===== src/rtl/usr_shift_sequencer.sv =====
// Command sequencer driving the mode/d_in lines of a universal shift register.
// Takes one command per valid/ready handshake, plays it out as a timed run of
// load / shift / hold cycles and then pulses done.
//
// state | meaning
// IDLE  | waiting for a command, register held
// LOAD  | one parallel-load cycle with the latched data
// SHIFT | shifting, down-counter holds remaining shift cycles
// DONE  | one-cycle completion pulse, then back to IDLE
module usr_shift_sequencer #(
  parameter int WIDTH = 4,
  parameter int CNT_W = 3
) (
  input  logic             clk,
  input  logic             reset_n,
  input  logic             cmd_valid,
  output logic             cmd_ready,
  input  logic [1:0]       cmd_op,
  input  logic [WIDTH-1:0] cmd_data,
  input  logic [CNT_W-1:0] cmd_cnt,
  input  logic             abort,
  output logic [1:0]       sr_mode,
  output logic [WIDTH-1:0] sr_d_in,
  output logic             busy,
  output logic             done
);

  typedef enum logic [1:0] {
    IDLE  = 2'd0,
    LOAD  = 2'd1,
    SHIFT = 2'd2,
    DONE  = 2'd3
  } state_t;

  localparam logic [1:0] MODE_HOLD = 2'b00;
  localparam logic [1:0] MODE_SHR  = 2'b01;
  localparam logic [1:0] MODE_SHL  = 2'b10;
  localparam logic [1:0] MODE_LOAD = 2'b11;

  localparam logic [1:0] OP_LOAD     = 2'b00;
  localparam logic [1:0] OP_SHL      = 2'b10;
  localparam logic [1:0] OP_LOAD_SHR = 2'b11;

  state_t           state;
  logic [1:0]       op_q;
  logic [CNT_W-1:0] cnt_q;
  logic             accept;

  // abort in IDLE wins over cmd_valid; cmd_ready itself stays a pure register
  assign accept = cmd_valid & cmd_ready & ~abort;

  // Sequencer FSM; every output is registered alongside the state it belongs to
  always_ff @(posedge clk or negedge reset_n) begin
    if (!reset_n) begin
      state     <= IDLE;
      op_q      <= 2'b00;
      cnt_q     <= '0;
      sr_mode   <= MODE_HOLD;
      sr_d_in   <= '0;
      busy      <= 1'b0;
      done      <= 1'b0;
      cmd_ready <= 1'b0;
    end else begin
      done <= 1'b0;
      case (state)
        IDLE: begin
          cmd_ready <= 1'b1;
          sr_mode   <= MODE_HOLD;
          busy      <= 1'b0;
          if (accept) begin
            op_q      <= cmd_op;
            cnt_q     <= cmd_cnt;
            sr_d_in   <= cmd_data;
            cmd_ready <= 1'b0;
            if (cmd_op == OP_LOAD || cmd_op == OP_LOAD_SHR) begin
              state   <= LOAD;
              sr_mode <= MODE_LOAD;
              busy    <= 1'b1;
            end else if (cmd_cnt != '0) begin
              state   <= SHIFT;
              sr_mode <= (cmd_op == OP_SHL) ? MODE_SHL : MODE_SHR;
              busy    <= 1'b1;
            end else begin
              state <= DONE;
              done  <= 1'b1;
            end
          end
        end
        LOAD: begin
          if (abort) begin
            state     <= IDLE;
            sr_mode   <= MODE_HOLD;
            busy      <= 1'b0;
            cmd_ready <= 1'b1;
            cnt_q     <= '0;
          end else if (op_q == OP_LOAD_SHR && cnt_q != '0) begin
            state   <= SHIFT;
            sr_mode <= MODE_SHR;
          end else begin
            state   <= DONE;
            sr_mode <= MODE_HOLD;
            busy    <= 1'b0;
            done    <= 1'b1;
          end
        end
        SHIFT: begin
          if (abort) begin
            state     <= IDLE;
            sr_mode   <= MODE_HOLD;
            busy      <= 1'b0;
            cmd_ready <= 1'b1;
            cnt_q     <= '0;
          end else if (cnt_q == CNT_W'(1)) begin
            // terminal count: this was the last shift cycle
            state   <= DONE;
            sr_mode <= MODE_HOLD;
            busy    <= 1'b0;
            done    <= 1'b1;
            cnt_q   <= '0;
          end else begin
            cnt_q <= cnt_q - CNT_W'(1);
          end
        end
        DONE: begin
          state     <= IDLE;
          sr_mode   <= MODE_HOLD;
          busy      <= 1'b0;
          cmd_ready <= 1'b1;
        end
        default: begin
          state     <= IDLE;
          sr_mode   <= MODE_HOLD;
          busy      <= 1'b0;
          cmd_ready <= 1'b0;
        end
      endcase
    end
  end

endmodule

===== config.mk =====
export PLATFORM = ihp-sg13g2
export DESIGN_NAME = usr_shift_sequencer
export DESIGN_NICKNAME = d
export VERILOG_FILES = /design/src/rtl/usr_shift_sequencer.sv
export SDC_FILE = /design/constraint.sdc
export NUM_CORES = 1
export LEC_CHECK = 0
export ABC_AREA = 1
export BUFFER_PORTS_ARGS = -buffer_cell sg13g2_buf_2
export CAP_MARGIN = 5
export CORE_MARGIN = 18
export CORE_UTILIZATION = 38
export DETAILED_ROUTE_END_ITERATION = 6
export PLACE_DENSITY = 0.7
export SLEW_MARGIN = 10
export SYNTH_ARGS = -nofsm -noshare
export SYNTH_HDL_FRONTEND = slang
export SYNTH_SLANG_ARGS = --single-unit

===== constraint.sdc =====
create_clock -name clk -period 2.29 [get_ports clk]
set_input_delay 0.1145 -clock clk [delete_from_list [all_inputs] [get_ports clk]]
set_output_delay 0.1145 -clock clk [all_outputs]
set_load 0.01 [all_outputs]

# Word level (Yosys, flattened, before mapping)
# Cells that the tools add are included.
[totals]
register_bits = 16
input_bits = 13
out_inout_bits = 9
wordCells = 77
[op_classes]
add_sub_neg = 1
eq_ne = 12
mux = 41
n_bitwise = 3
n_reduce_logical = 12
[op_table]
columns = ["op", "count"]
rows = [
  ["2-bit 2-to-1 mux", 11],
  ["1-bit 2-to-1 mux", 20],
  ["2-bit case mux with 4 select lines", 2],
  ["3-bit 2-to-1 mux", 4],
  ["2-bit equality test (second input constant)", 5],
  ["3-bit case mux with 3 select lines", 1],
  ["3-bit nonzero test", 3],
  ["3-bit != test (second input constant)", 2],
  ["1-bit case mux with 3 select lines", 2],
  ["2-bit AND reduction", 3],
  ["2-bit logical NOT", 2],
  ["2-bit != test (second input constant)", 2],
  ["1-bit case mux with 4 select lines", 1],
  ["3-bit by 1-bit equality test with 1-bit output (second input constant)", 1],
  ["3-bit AND reduction", 1],
  ["3-bit by 1-bit subtractor with 3-bit output (second input constant)", 1],
  ["1-bit bitwise AND", 2],
  ["2-bit by 1-bit equality test with 1-bit output (second input constant)", 1],
  ["2-bit by 1-bit != test with 1-bit output (second input constant)", 1],
  ["2-bit OR reduction", 1],
  ["1-bit logical AND", 1],
  ["1-bit logical OR", 1],
  ["1-bit inverter", 1],
]

# Depth between registers and ports, before layout
# Gate-level depths: netlist (run 1).
[logic_depth]
ltp_word = 6
depth_mapped = 7
depth_no_buf = 7

# Least setup slack after synthesis (run 1)
# OpenSTA, ideal clock, no wires.
[synth_timing]
kind = "register to register"
start = "register state[0]"
end = "register sr_d_in[1]"
setup_time_ps = 122
arrival_ps = 754
required_time_ps = 2168
setup_slack_ps = 1414
stages_incl_launch_ff = 6
path_buffers = 1
period_less_slack_ps = 876
cell_sequence = "dfrbpq_1 > nor2_1 > inv_1 > nor2_2 > buf_8 > mux2_1"
[synth_between]
elab_chain_len = 2
[synth_lines]
columns = ["item", "line", "source"]
rows = [
  ["start: declaration", "44", "state_t state;"],
  ["start signal: assignment", "55", "state <= IDLE;"],
  ["start signal: assignment", "76", "state <= LOAD;"],
  ["start signal: assignment", "80", "state <= SHIFT;"],
  ["2-bit logical NOT", "65", "case (state)"],
  ["2-bit AND reduction (no source line)", "--", ""],
  ["end signal: assignment", "73", "sr_d_in <= cmd_data;"],
  ["end: declaration", "23", "output logic [WIDTH-1:0] sr_d_in,"],
]
# Every way passes these cells.
# A chain may end at the register's enable or synchronous reset.

# Worst setup path after layout (run 1)
[layout_timing]
start = "register state[0]"
end = "register sr_d_in[0]"
# Same word-level chain as after synthesis.

==> results_dict.tcl, run 1 <==
set metrics [dict create \
    power.density_mw_per_mm2 548.4 \
    cts_root_buf "buf_2" \
    core.rowCount 16 \
    grt_pass1_wl_um 4089 \
    layoutNonFillerInstCount 134 \
    grt.overflow.total 0 \
    slew_headroom_pct 90.85 \
    dp.cells 129 \
    area_delta_synth_final_pct 15.09 \
    io_buffers 21 \
    yosysSeqAreaShare_pct 50.53 \
    crit_path_max_fanout 8 \
    syn_area_mm2 0.001551 \
    max_freq_mhz 893.2 \
    tightest_slew_ps 229.4 \
    status "completed" \
    yosysWarnings 1 \
    rsz0062_at_grt "no" \
    hp-class "in -> async" \
    yosysUniqueCellTypes 19 \
    hold_viol 0 \
    io_pins 22 \
    die_x_um 99.90 \
    finalMaxSlewViolations 0 \
    final.min_clock_period_ps 1120 \
    grt_max_degree 9 \
    cp.arrival_ps 1180 \
    core-area_mm2 0.003832 \
    cts_tree "done" \
    setup_violations 0 \
    wl_per_cell_um 18.89 \
    post-cts-setup-buffer-count 0 \
    routed_via_density 5.142 \
    fin_skew_ps 5.164 \
    cts_htree_levels 2 \
    period_share_pct 48.89 \
    cts.path.max_buffers 2 \
    nets 149 \
    ys_ff_latch 16 \
    fin_setup_tns_ps 0 \
    fp.dieH_um 99.90 \
    grt_use_total_pct 3.932 \
    p_leak_nw 136.9 \
    hpwl_um 2129 \
    cap_viol_max_count 0 \
    cts_resized 0 \
    gp_congestion 0.4565 \
    vias 689 \
    clock-sinks 16 \
    drtIter0Drc 35 \
    syn_nets 119 \
    rrSetupSlack_ps 1170 \
    first_pass_iters 4 \
    cts.clk_slew.worst_paths_ps 50 \
    crit_path_start_kind "flop" \
    cp-end-kind "flop" \
    cp-startpoint "state[0]" \
    wl_um 2531 \
    path_class "reg -> reg" \
    ir_worst_vdd_mv 2.184 \
    initial_core_util_pct 40.48 \
    cts_buffers 5 \
    post-route-util_pct 46.59 \
    die_area_mm2 0.009979 \
    grt_pass1_vias 693 \
    total_power_mw 0.9792 \
    tap-cell-count 0 \
    hold_buffers 0 \
    syn-instance-count 106 \
    antenna_found_initial 0 \
    timing.rr.start "state[0]" \
    antenna-diode-count 0 \
    drc 0 \
    clk_latency_ps 170 \
    drtAntennaViolNets 0 \
    cp.required_ps 2350 \
    syn_area_per_cell_um2 14.64 \
    drive_above_1_share_pct 22.39 \
    drv_fanout 0 \
]
layer usage:
layer | vias to the layer above | global-route usage [%] | wire (um)
Metal5 | - | 0 | 0
Metal4 | 0 | 0 | 33
Metal3 | 10 | 5.735 | 965
Metal2 | 278 | 10.61 | 1533
Metal1 | 401 | - | -
Yosys cell counts (all sizes together):
master / count / share of area (%)
nor2b: 3 / 1.8
nand3: 6 / 3.5
xnor2: 2 / 1.9
a21oi: 5 / 2.9
inv: 13 / 4.9
a22oi: 1 / 0.70
nand2b: 2 / 1.2
and2: 1 / 0.58
buf: 1 / 1.5
nand2: 37 / 17
nor3: 3 / 2.2
o21ai: 3 / 1.8
mux2: 4 / 4.8
nor2: 9 / 4.4
dfrbpq: 16 / 51
cell families after synthesis:
logic type | after synthesis | share of synthesized area [%]
simple gates | 61 | 30.99
compound gates | 9 | 5.378
xor+xnor | 2 | 1.871
buf+inv | 14 | 6.433
flops | 16 | 50.53
mux | 4 | 4.795
state kept, by name (all words and copies together) (netlist names):
signal	flops
busy	1
cmd_ready	1
cnt_q	3
done	1
op_q	2
sr_d_in	4
sr_mode	2
state	2
path summary, 6_finish.rpt:
kind,end,cells past startpoint
setup / recovery,sr_d_in[0],5
hold / removal,sr_d_in[0],1
setup reg to reg,sr_d_in[0],5
hold reg to reg,busy,2
max in group asynchronous,state[1],2
min in group clk,op_q[0],3
worst max-delay path: stages, from the launching register on:
cell	delay [ps]
dfrbpq_1	230
nor2_1	170
inv_1	70
nor2_2	110
buf_1	210
mux2_2	220
final cells by class:
cell class | instances | area, um2
fill | 234 | 2047
sequential | 16 | 783.8
multi-input combinational | 76 | 667.7
timing repair buffer | 24 | 212.3
inverter | 13 | 76.20
clock buffer | 5 | 45.36
layout by cell type, fill, tap and decap left out:
| master | instances |
|---|---|
| nand2_1 | 37 |
| nand3_1 | 6 |
| nand2b_1 | 2 |
| and2_1 | 1 |
| nor2_1 | 8 |
| nor3_1 | 2 |
| buf_2 | 26 |
| dfrbpq_1 | 16 |
| inv_1 | 12 |
| inv_4 | 1 |
| mux2_1 | 3 |
| nor2_2 | 1 |
| buf_1 | 3 |
| mux2_2 | 1 |
| nor3_2 | 1 |
| o21ai_1 | 3 |
| a21oi_1 | 5 |
| nor2b_1 | 3 |
| a22oi_1 | 1 |
| xnor2_1 | 2 |
where the power goes:
group	switching [mW]	internal [mW]	total, mW
sequential	0.0452	0.531	0.576
combinational	0.166	0.140	0.306
clock	0.0535	0.0430	0.0967
per-stage QoR:
step           instance area, um2  setup WS, ps  hold WS (ps)
2_1_floorplan                1551          1414         211.5
3_3_place_gp                 1740          1230         281.0
3_5_place_dp                 1740          1170         283.5
4_1_cts                      1785          1177         110.0
5_1_grt                      1785          1083         98.64
6_report                     1785          1170         114.0
Power figures use the tool's default switching activity.
==> run 2: changes to the inputs <==
==> constraint.sdc (replaced) <==
create_clock -name clk -period 1.05 [get_ports clk]
set_input_delay 0.0525 -clock clk [delete_from_list [all_inputs] [get_ports clk]]
set_output_delay 0.0525 -clock clk [all_outputs]
set_load 0.01 [all_outputs]
==> results_dict.tcl, run 2 (synthesized netlist as in run 1, its figures left out) <==
set metrics [dict create \
    max_freq_mhz 1053 \
    metal4_length_um 19 \
    cts_root_buf "buf_2" \
    ir_worst_vdd_mv 8.371 \
    cp.arrival_ps 1010 \
    path_class "reg -> reg" \
    fin_setup_tns_ps 0 \
    wl_um 2598 \
    grt_pass1_vias 751 \
    grt_pass1_wl_um 4132 \
    critical_path.cell_chain "nor2_1 -> inv_1 -> nor2_2 -> buf_1 -> mux2_1" \
    tap-cell-count 0 \
    io_pins 22 \
    crit_cells 5 \
    clock-sinks 16 \
    cap_viol_max_count 0 \
    fillers 239 \
    cp.required_ps 1110 \
    grt.overflow.total 0 \
    final.min_clock_period_ps 949.3 \
    worst_r2r_endpoint "sr_d_in[2]" \
    critPathBufInv 2 \
    cts.clk_slew.worst_paths_ps 50 \
    hpwl_um 2176 \
    holdWs_ps 60.20 \
    switching_share_pct 27.62 \
    crit_path_max_fanout 6 \
    min_path_cells 2 \
    finalMaxSlewViolations 0 \
    cts_htree_levels 2 \
    rsz0062_at_grt "no" \
    first_pass_iters 4 \
    fp.dieH_um 99.90 \
    rrSetupSlack_ps 100 \
    intPower_mw 1.572 \
    cts.path.max_buffers 2 \
    routed_via_density 5.203 \
    post-cts-setup-buffer-count 0 \
    worstHoldEndpoint "sr_d_in[1]" \
    critPathMaxStageDelay_ps 230 \
    antenna_found_initial 0 \
    drive_above_1_share_pct 22.46 \
    period_share_pct 90.41 \
    cts_tree "done" \
    pwr-share-seq_pct 57.8 \
    largest_reg_flops 4 \
    wl_per_cell_um 18.83 \
    gp_congestion 0.4564 \
    metal2_length_um 1546 \
    die_area_mm2 0.009979 \
    tightest_slew_ps 215.9 \
    final_cell_mix "37 x nand2_1, 27 x buf_2, 16 x dfrbpq_1" \
    p_clk_share_pct 10.1 \
    status "completed" \
    layoutNonFillerInstCount 138 \
    drc 0 \
    reg_top3 "sr_d_in x4, cnt_q x3" \
    power.density_mw_per_mm2 1196 \
    final_common_cell "nand2_1" \
    post-route-util_pct 47.40 \
    hold_viol 0 \
    crit_path_start_kind "flop" \
    reg2regPathDepth 5 \
    wl_metal3_um 1033 \
    cp_top_family "flip-flops" \
    regMostFlops "sr_d_in" \
    dp.cells 133 \
    fin_skew_ps 11.79 \
    core-area_mm2 0.003832 \
    slew_headroom_pct 91.39 \
    io_buffers 21 \
    combPwrFrac_pct 32.0 \
    area_delta_synth_final_pct 17.08 \
    setup_violations 0 \
    core.rowCount 16 \
    initial_core_util_pct 40.48 \
    cp-end-kind "flop" \
    p_leak_nw 133.1 \
    hp-class "in -> reg" \
    vias 718 \
    worst_path_max_delay_cell "dfrbpq_1" \
    grt_use_total_pct 3.987 \
    hold_buffers 0 \
    antenna-diode-count 0 \
    grt_max_degree 8 \
    timing.rr.start "state[0]" \
    cts_buffers 5 \
    drtIter0Drc 42 \
    drtAntennaViolNets 0 \
    drv_fanout 0 \
    switchingPower_mw 0.5997 \
    clk_latency_ps 180 \
    min_from "cmd_data[1]" \
    nets 153 \
    die_x_um 99.90 \
]
## run 2: cell count changes in the layout (fill, tap and decap cells not counted)
cell,change
buf_2,+1
buf_1,+3
## run 2: layer usage
metal   global-route usage [%]  vias to the layer above  part of all wire, %
Metal1                       -                      409                    -
Metal2                   10.15                      303                   60
Metal3                   6.267                        6                   40
Metal4                       0                        0                 0.73
Metal5                       0                        -                    0
## run 2: area by class of cell
cell class,count,area (um2),area share [%]
Multi-Input combinational cell,76,667.7,36.76
Inverter,13,76.20,4.196
Timing Repair Buffer,28,243.1,13.39
Sequential cell,16,783.8,43.16
Clock buffer,5,45.36,2.498
## run 2: worst max-delay path by stage
| stage | from | end |
|---|---|---|
| after floorplan | state[0] | sr_d_in[1] |
| after global placement | cmd_ready | sr_d_in[3] |
| after detailed placement | state[0] | sr_mode[1] |
| after CTS | state[0] | sr_mode[1] |
| after global routing | state[0] | sr_d_in[2] |
| final | state[0] | sr_d_in[2] |
## run 2: per-stage QoR
stage / area, um2 / setup slack, ps / total power, mW
6_report: 1816 / 100.7 / 2.171
3_5_place_dp: 1769 / 110.2 / 1.967
3_3_place_gp: 1769 / 167.4 / 1.951
5_1_grt: 1816 / 6.867 / 2.325
4_1_cts: 1814 / 91.69 / 2.180
2_1_floorplan: 1551 / 174.1 / 1.730
## run 2: power by group through the flow
stage          registers (mW)  clock network (mW)  logic, mW
2_1_floorplan            1.27                   0      0.456
3_3_place_gp             1.26                   0      0.686
4_1_cts                  1.26               0.223      0.699
6_report                 1.26               0.220      0.696
5_1_grt                  1.28               0.246      0.797
3_5_place_dp             1.27                   0      0.696
## run 2: timing repair
action | 4_1_cts | 5_1_grt
hold endpoints to repair | 0 | 0
gates resized for setup | 0 | 1
setup endpoints to repair | 0 | 1
==> run 3: changes to the inputs <==
--- a/config.mk
+++ b/config.mk
@@ -11,8 +11,9 @@
 export CORE_MARGIN = 18
 export CORE_UTILIZATION = 38
 export DETAILED_ROUTE_END_ITERATION = 6
-export PLACE_DENSITY = 0.7
+export PLACE_DENSITY = 0.62
 export SLEW_MARGIN = 10
 export SYNTH_ARGS = -nofsm -noshare
 export SYNTH_HDL_FRONTEND = slang
 export SYNTH_SLANG_ARGS = --single-unit
+export TNS_END_PERCENT = 50
==> results_dict.tcl, run 3 (synthesized netlist as in run 1, its figures left out) <==
set metrics [dict create \
    status "completed" \
    place_area_mm2 0.001762 \
    fin_setup_tns_ps 0 \
    tightest_slew_ps 232.4 \
    cp-startpoint "state[0]" \
    ff_latch_area_um2 783.8 \
    critPathBufInv 2 \
    multiInputGateArea_um2 667.7 \
    gp_congestion 0.4699 \
    crit_cells 5 \
    cp-end-kind "flop" \
    io_pins 22 \
    power.density_mw_per_mm2 1196 \
    antenna_found_initial 0 \
    largest_reg_flops 4 \
    hold_buffers 0 \
    die_area_mm2 0.009979 \
    setup_slack_ps 156.9 \
    metal2_length_um 1603 \
    holdWs_ps 32.66 \
    cts_root_buf "buf_2" \
    area_delta_synth_final_pct 17.54 \
    grt_use_total_pct 4.379 \
    crit_path_max_fanout 5 \
    crit_path_start_kind "flop" \
    dp.cells 132 \
    grt_pass1_vias 760 \
    core.rowCount 16 \
    finalMaxSlewViolations 0 \
    clock-sinks 16 \
    drv_fanout 0 \
    cap_viol_max_count 0 \
    nets 154 \
    first_pass_iters 4 \
    critical_path.cell_chain "nor2_1 -> inv_1 -> nor2_2 -> buf_1 -> mux2_1" \
    cts.clk_slew.worst_paths_ps 50 \
    cts.path.max_buffers 2 \
    fin_skew_ps 7.516 \
    regMostFlops "sr_d_in" \
    wl_metal3_um 1189 \
    cts_htree_levels 2 \
    hold_viol 0 \
    slew_headroom_pct 90.73 \
    grt_pass1_wl_um 4485 \
    timing.rr.start "state[0]" \
    final_common_cell "nand2_1" \
    wl_per_cell_um 20.22 \
    reg_top3 "sr_d_in x4, cnt_q x3" \
    rsz0062_at_grt "no" \
    grt.overflow.total 0 \
    p_leak_nw 129.6 \
    worst_path_max_delay_cell "dfrbpq_1" \
    total_power_mw 2.181 \
    pre_cts_slack_ps 132.0 \
    routed_via_density 5.180 \
    cp_top_family "flip-flops" \
    grt_max_degree 9 \
    fillers 253 \
    period_share_pct 85.06 \
    postLayoutCellArea_mm2 0.001823 \
    post-route-util_pct 47.59 \
    post-cts-setup-buffer-count 0 \
    initial_core_util_pct 40.48 \
    fp.dieH_um 99.90 \
    drtAntennaViolNets 0 \
    antenna-diode-count 0 \
    core-area_mm2 0.003832 \
    setup_violations 0 \
    hp-class "in -> async" \
    cts_tree "done" \
    final_cell_mix "37 x nand2_1, 27 x buf_2, 16 x dfrbpq_1" \
    cp.arrival_ps 960 \
    tap-cell-count 0 \
    cp.required_ps 1110 \
    drive_above_1_share_pct 22.30 \
    io_buffers 21 \
    wl_um 2811 \
    final.min_clock_period_ps 893.1 \
    cts_resized 0 \
    cts_buffers 5 \
    critPathMaxStageDelay_ps 230 \
    die_x_um 99.90 \
    drc 0 \
    ir_worst_vdd_mv 11.39 \
    drtIter0Drc 43 \
    max_freq_mhz 1120 \
    clk_latency_ps 190 \
    reg2regPathDepth 5 \
    path_class "reg -> reg" \
    vias 720 \
    hpwl_um 2320 \
    layoutNonFillerInstCount 139 \
    metal4_length_um 18 \
]
## run 3: cell type report
class | count | share of cell area [%]
sequential | 16 | 42.99
multi-input combinational | 76 | 36.62
timing repair buffer | 29 | 13.73
inverter | 13 | 4.179
clock buffer | 5 | 2.488
## run 3: final timing paths
| path | to | slack [ps] |
|---|---|---|
| min in group clk | sr_d_in[3] | 50 |
| worst max-delay path | sr_d_in[2] | 160 |
| max in group asynchronous | sr_d_in[2] | 720 |
| worst max register to register | sr_d_in[2] | 160 |
| worst min register to register | busy | 290 |
| worst min-delay path | sr_d_in[1] | 30 |
## run 3: per-layer routing
| layer | global-route usage [%] | share of wire [%] | up-vias |
|---|---|---|---|
| Metal3 | 6.836 | 42 | 6 |
| Metal4 | 0.1515 | 0.64 | 0 |
| Metal5 | 0 | 0 | - |
| Metal2 | 11.06 | 57 | 305 |
| Metal1 | - | - | 409 |
## run 3: power breakdown
part | internal, mW | switching (mW) | total (mW)
sequential | 1.16 | 0.102 | 1.26
clock | 0.0939 | 0.128 | 0.222
combinational | 0.321 | 0.378 | 0.699
total | 1.57 | 0.607 | 2.18
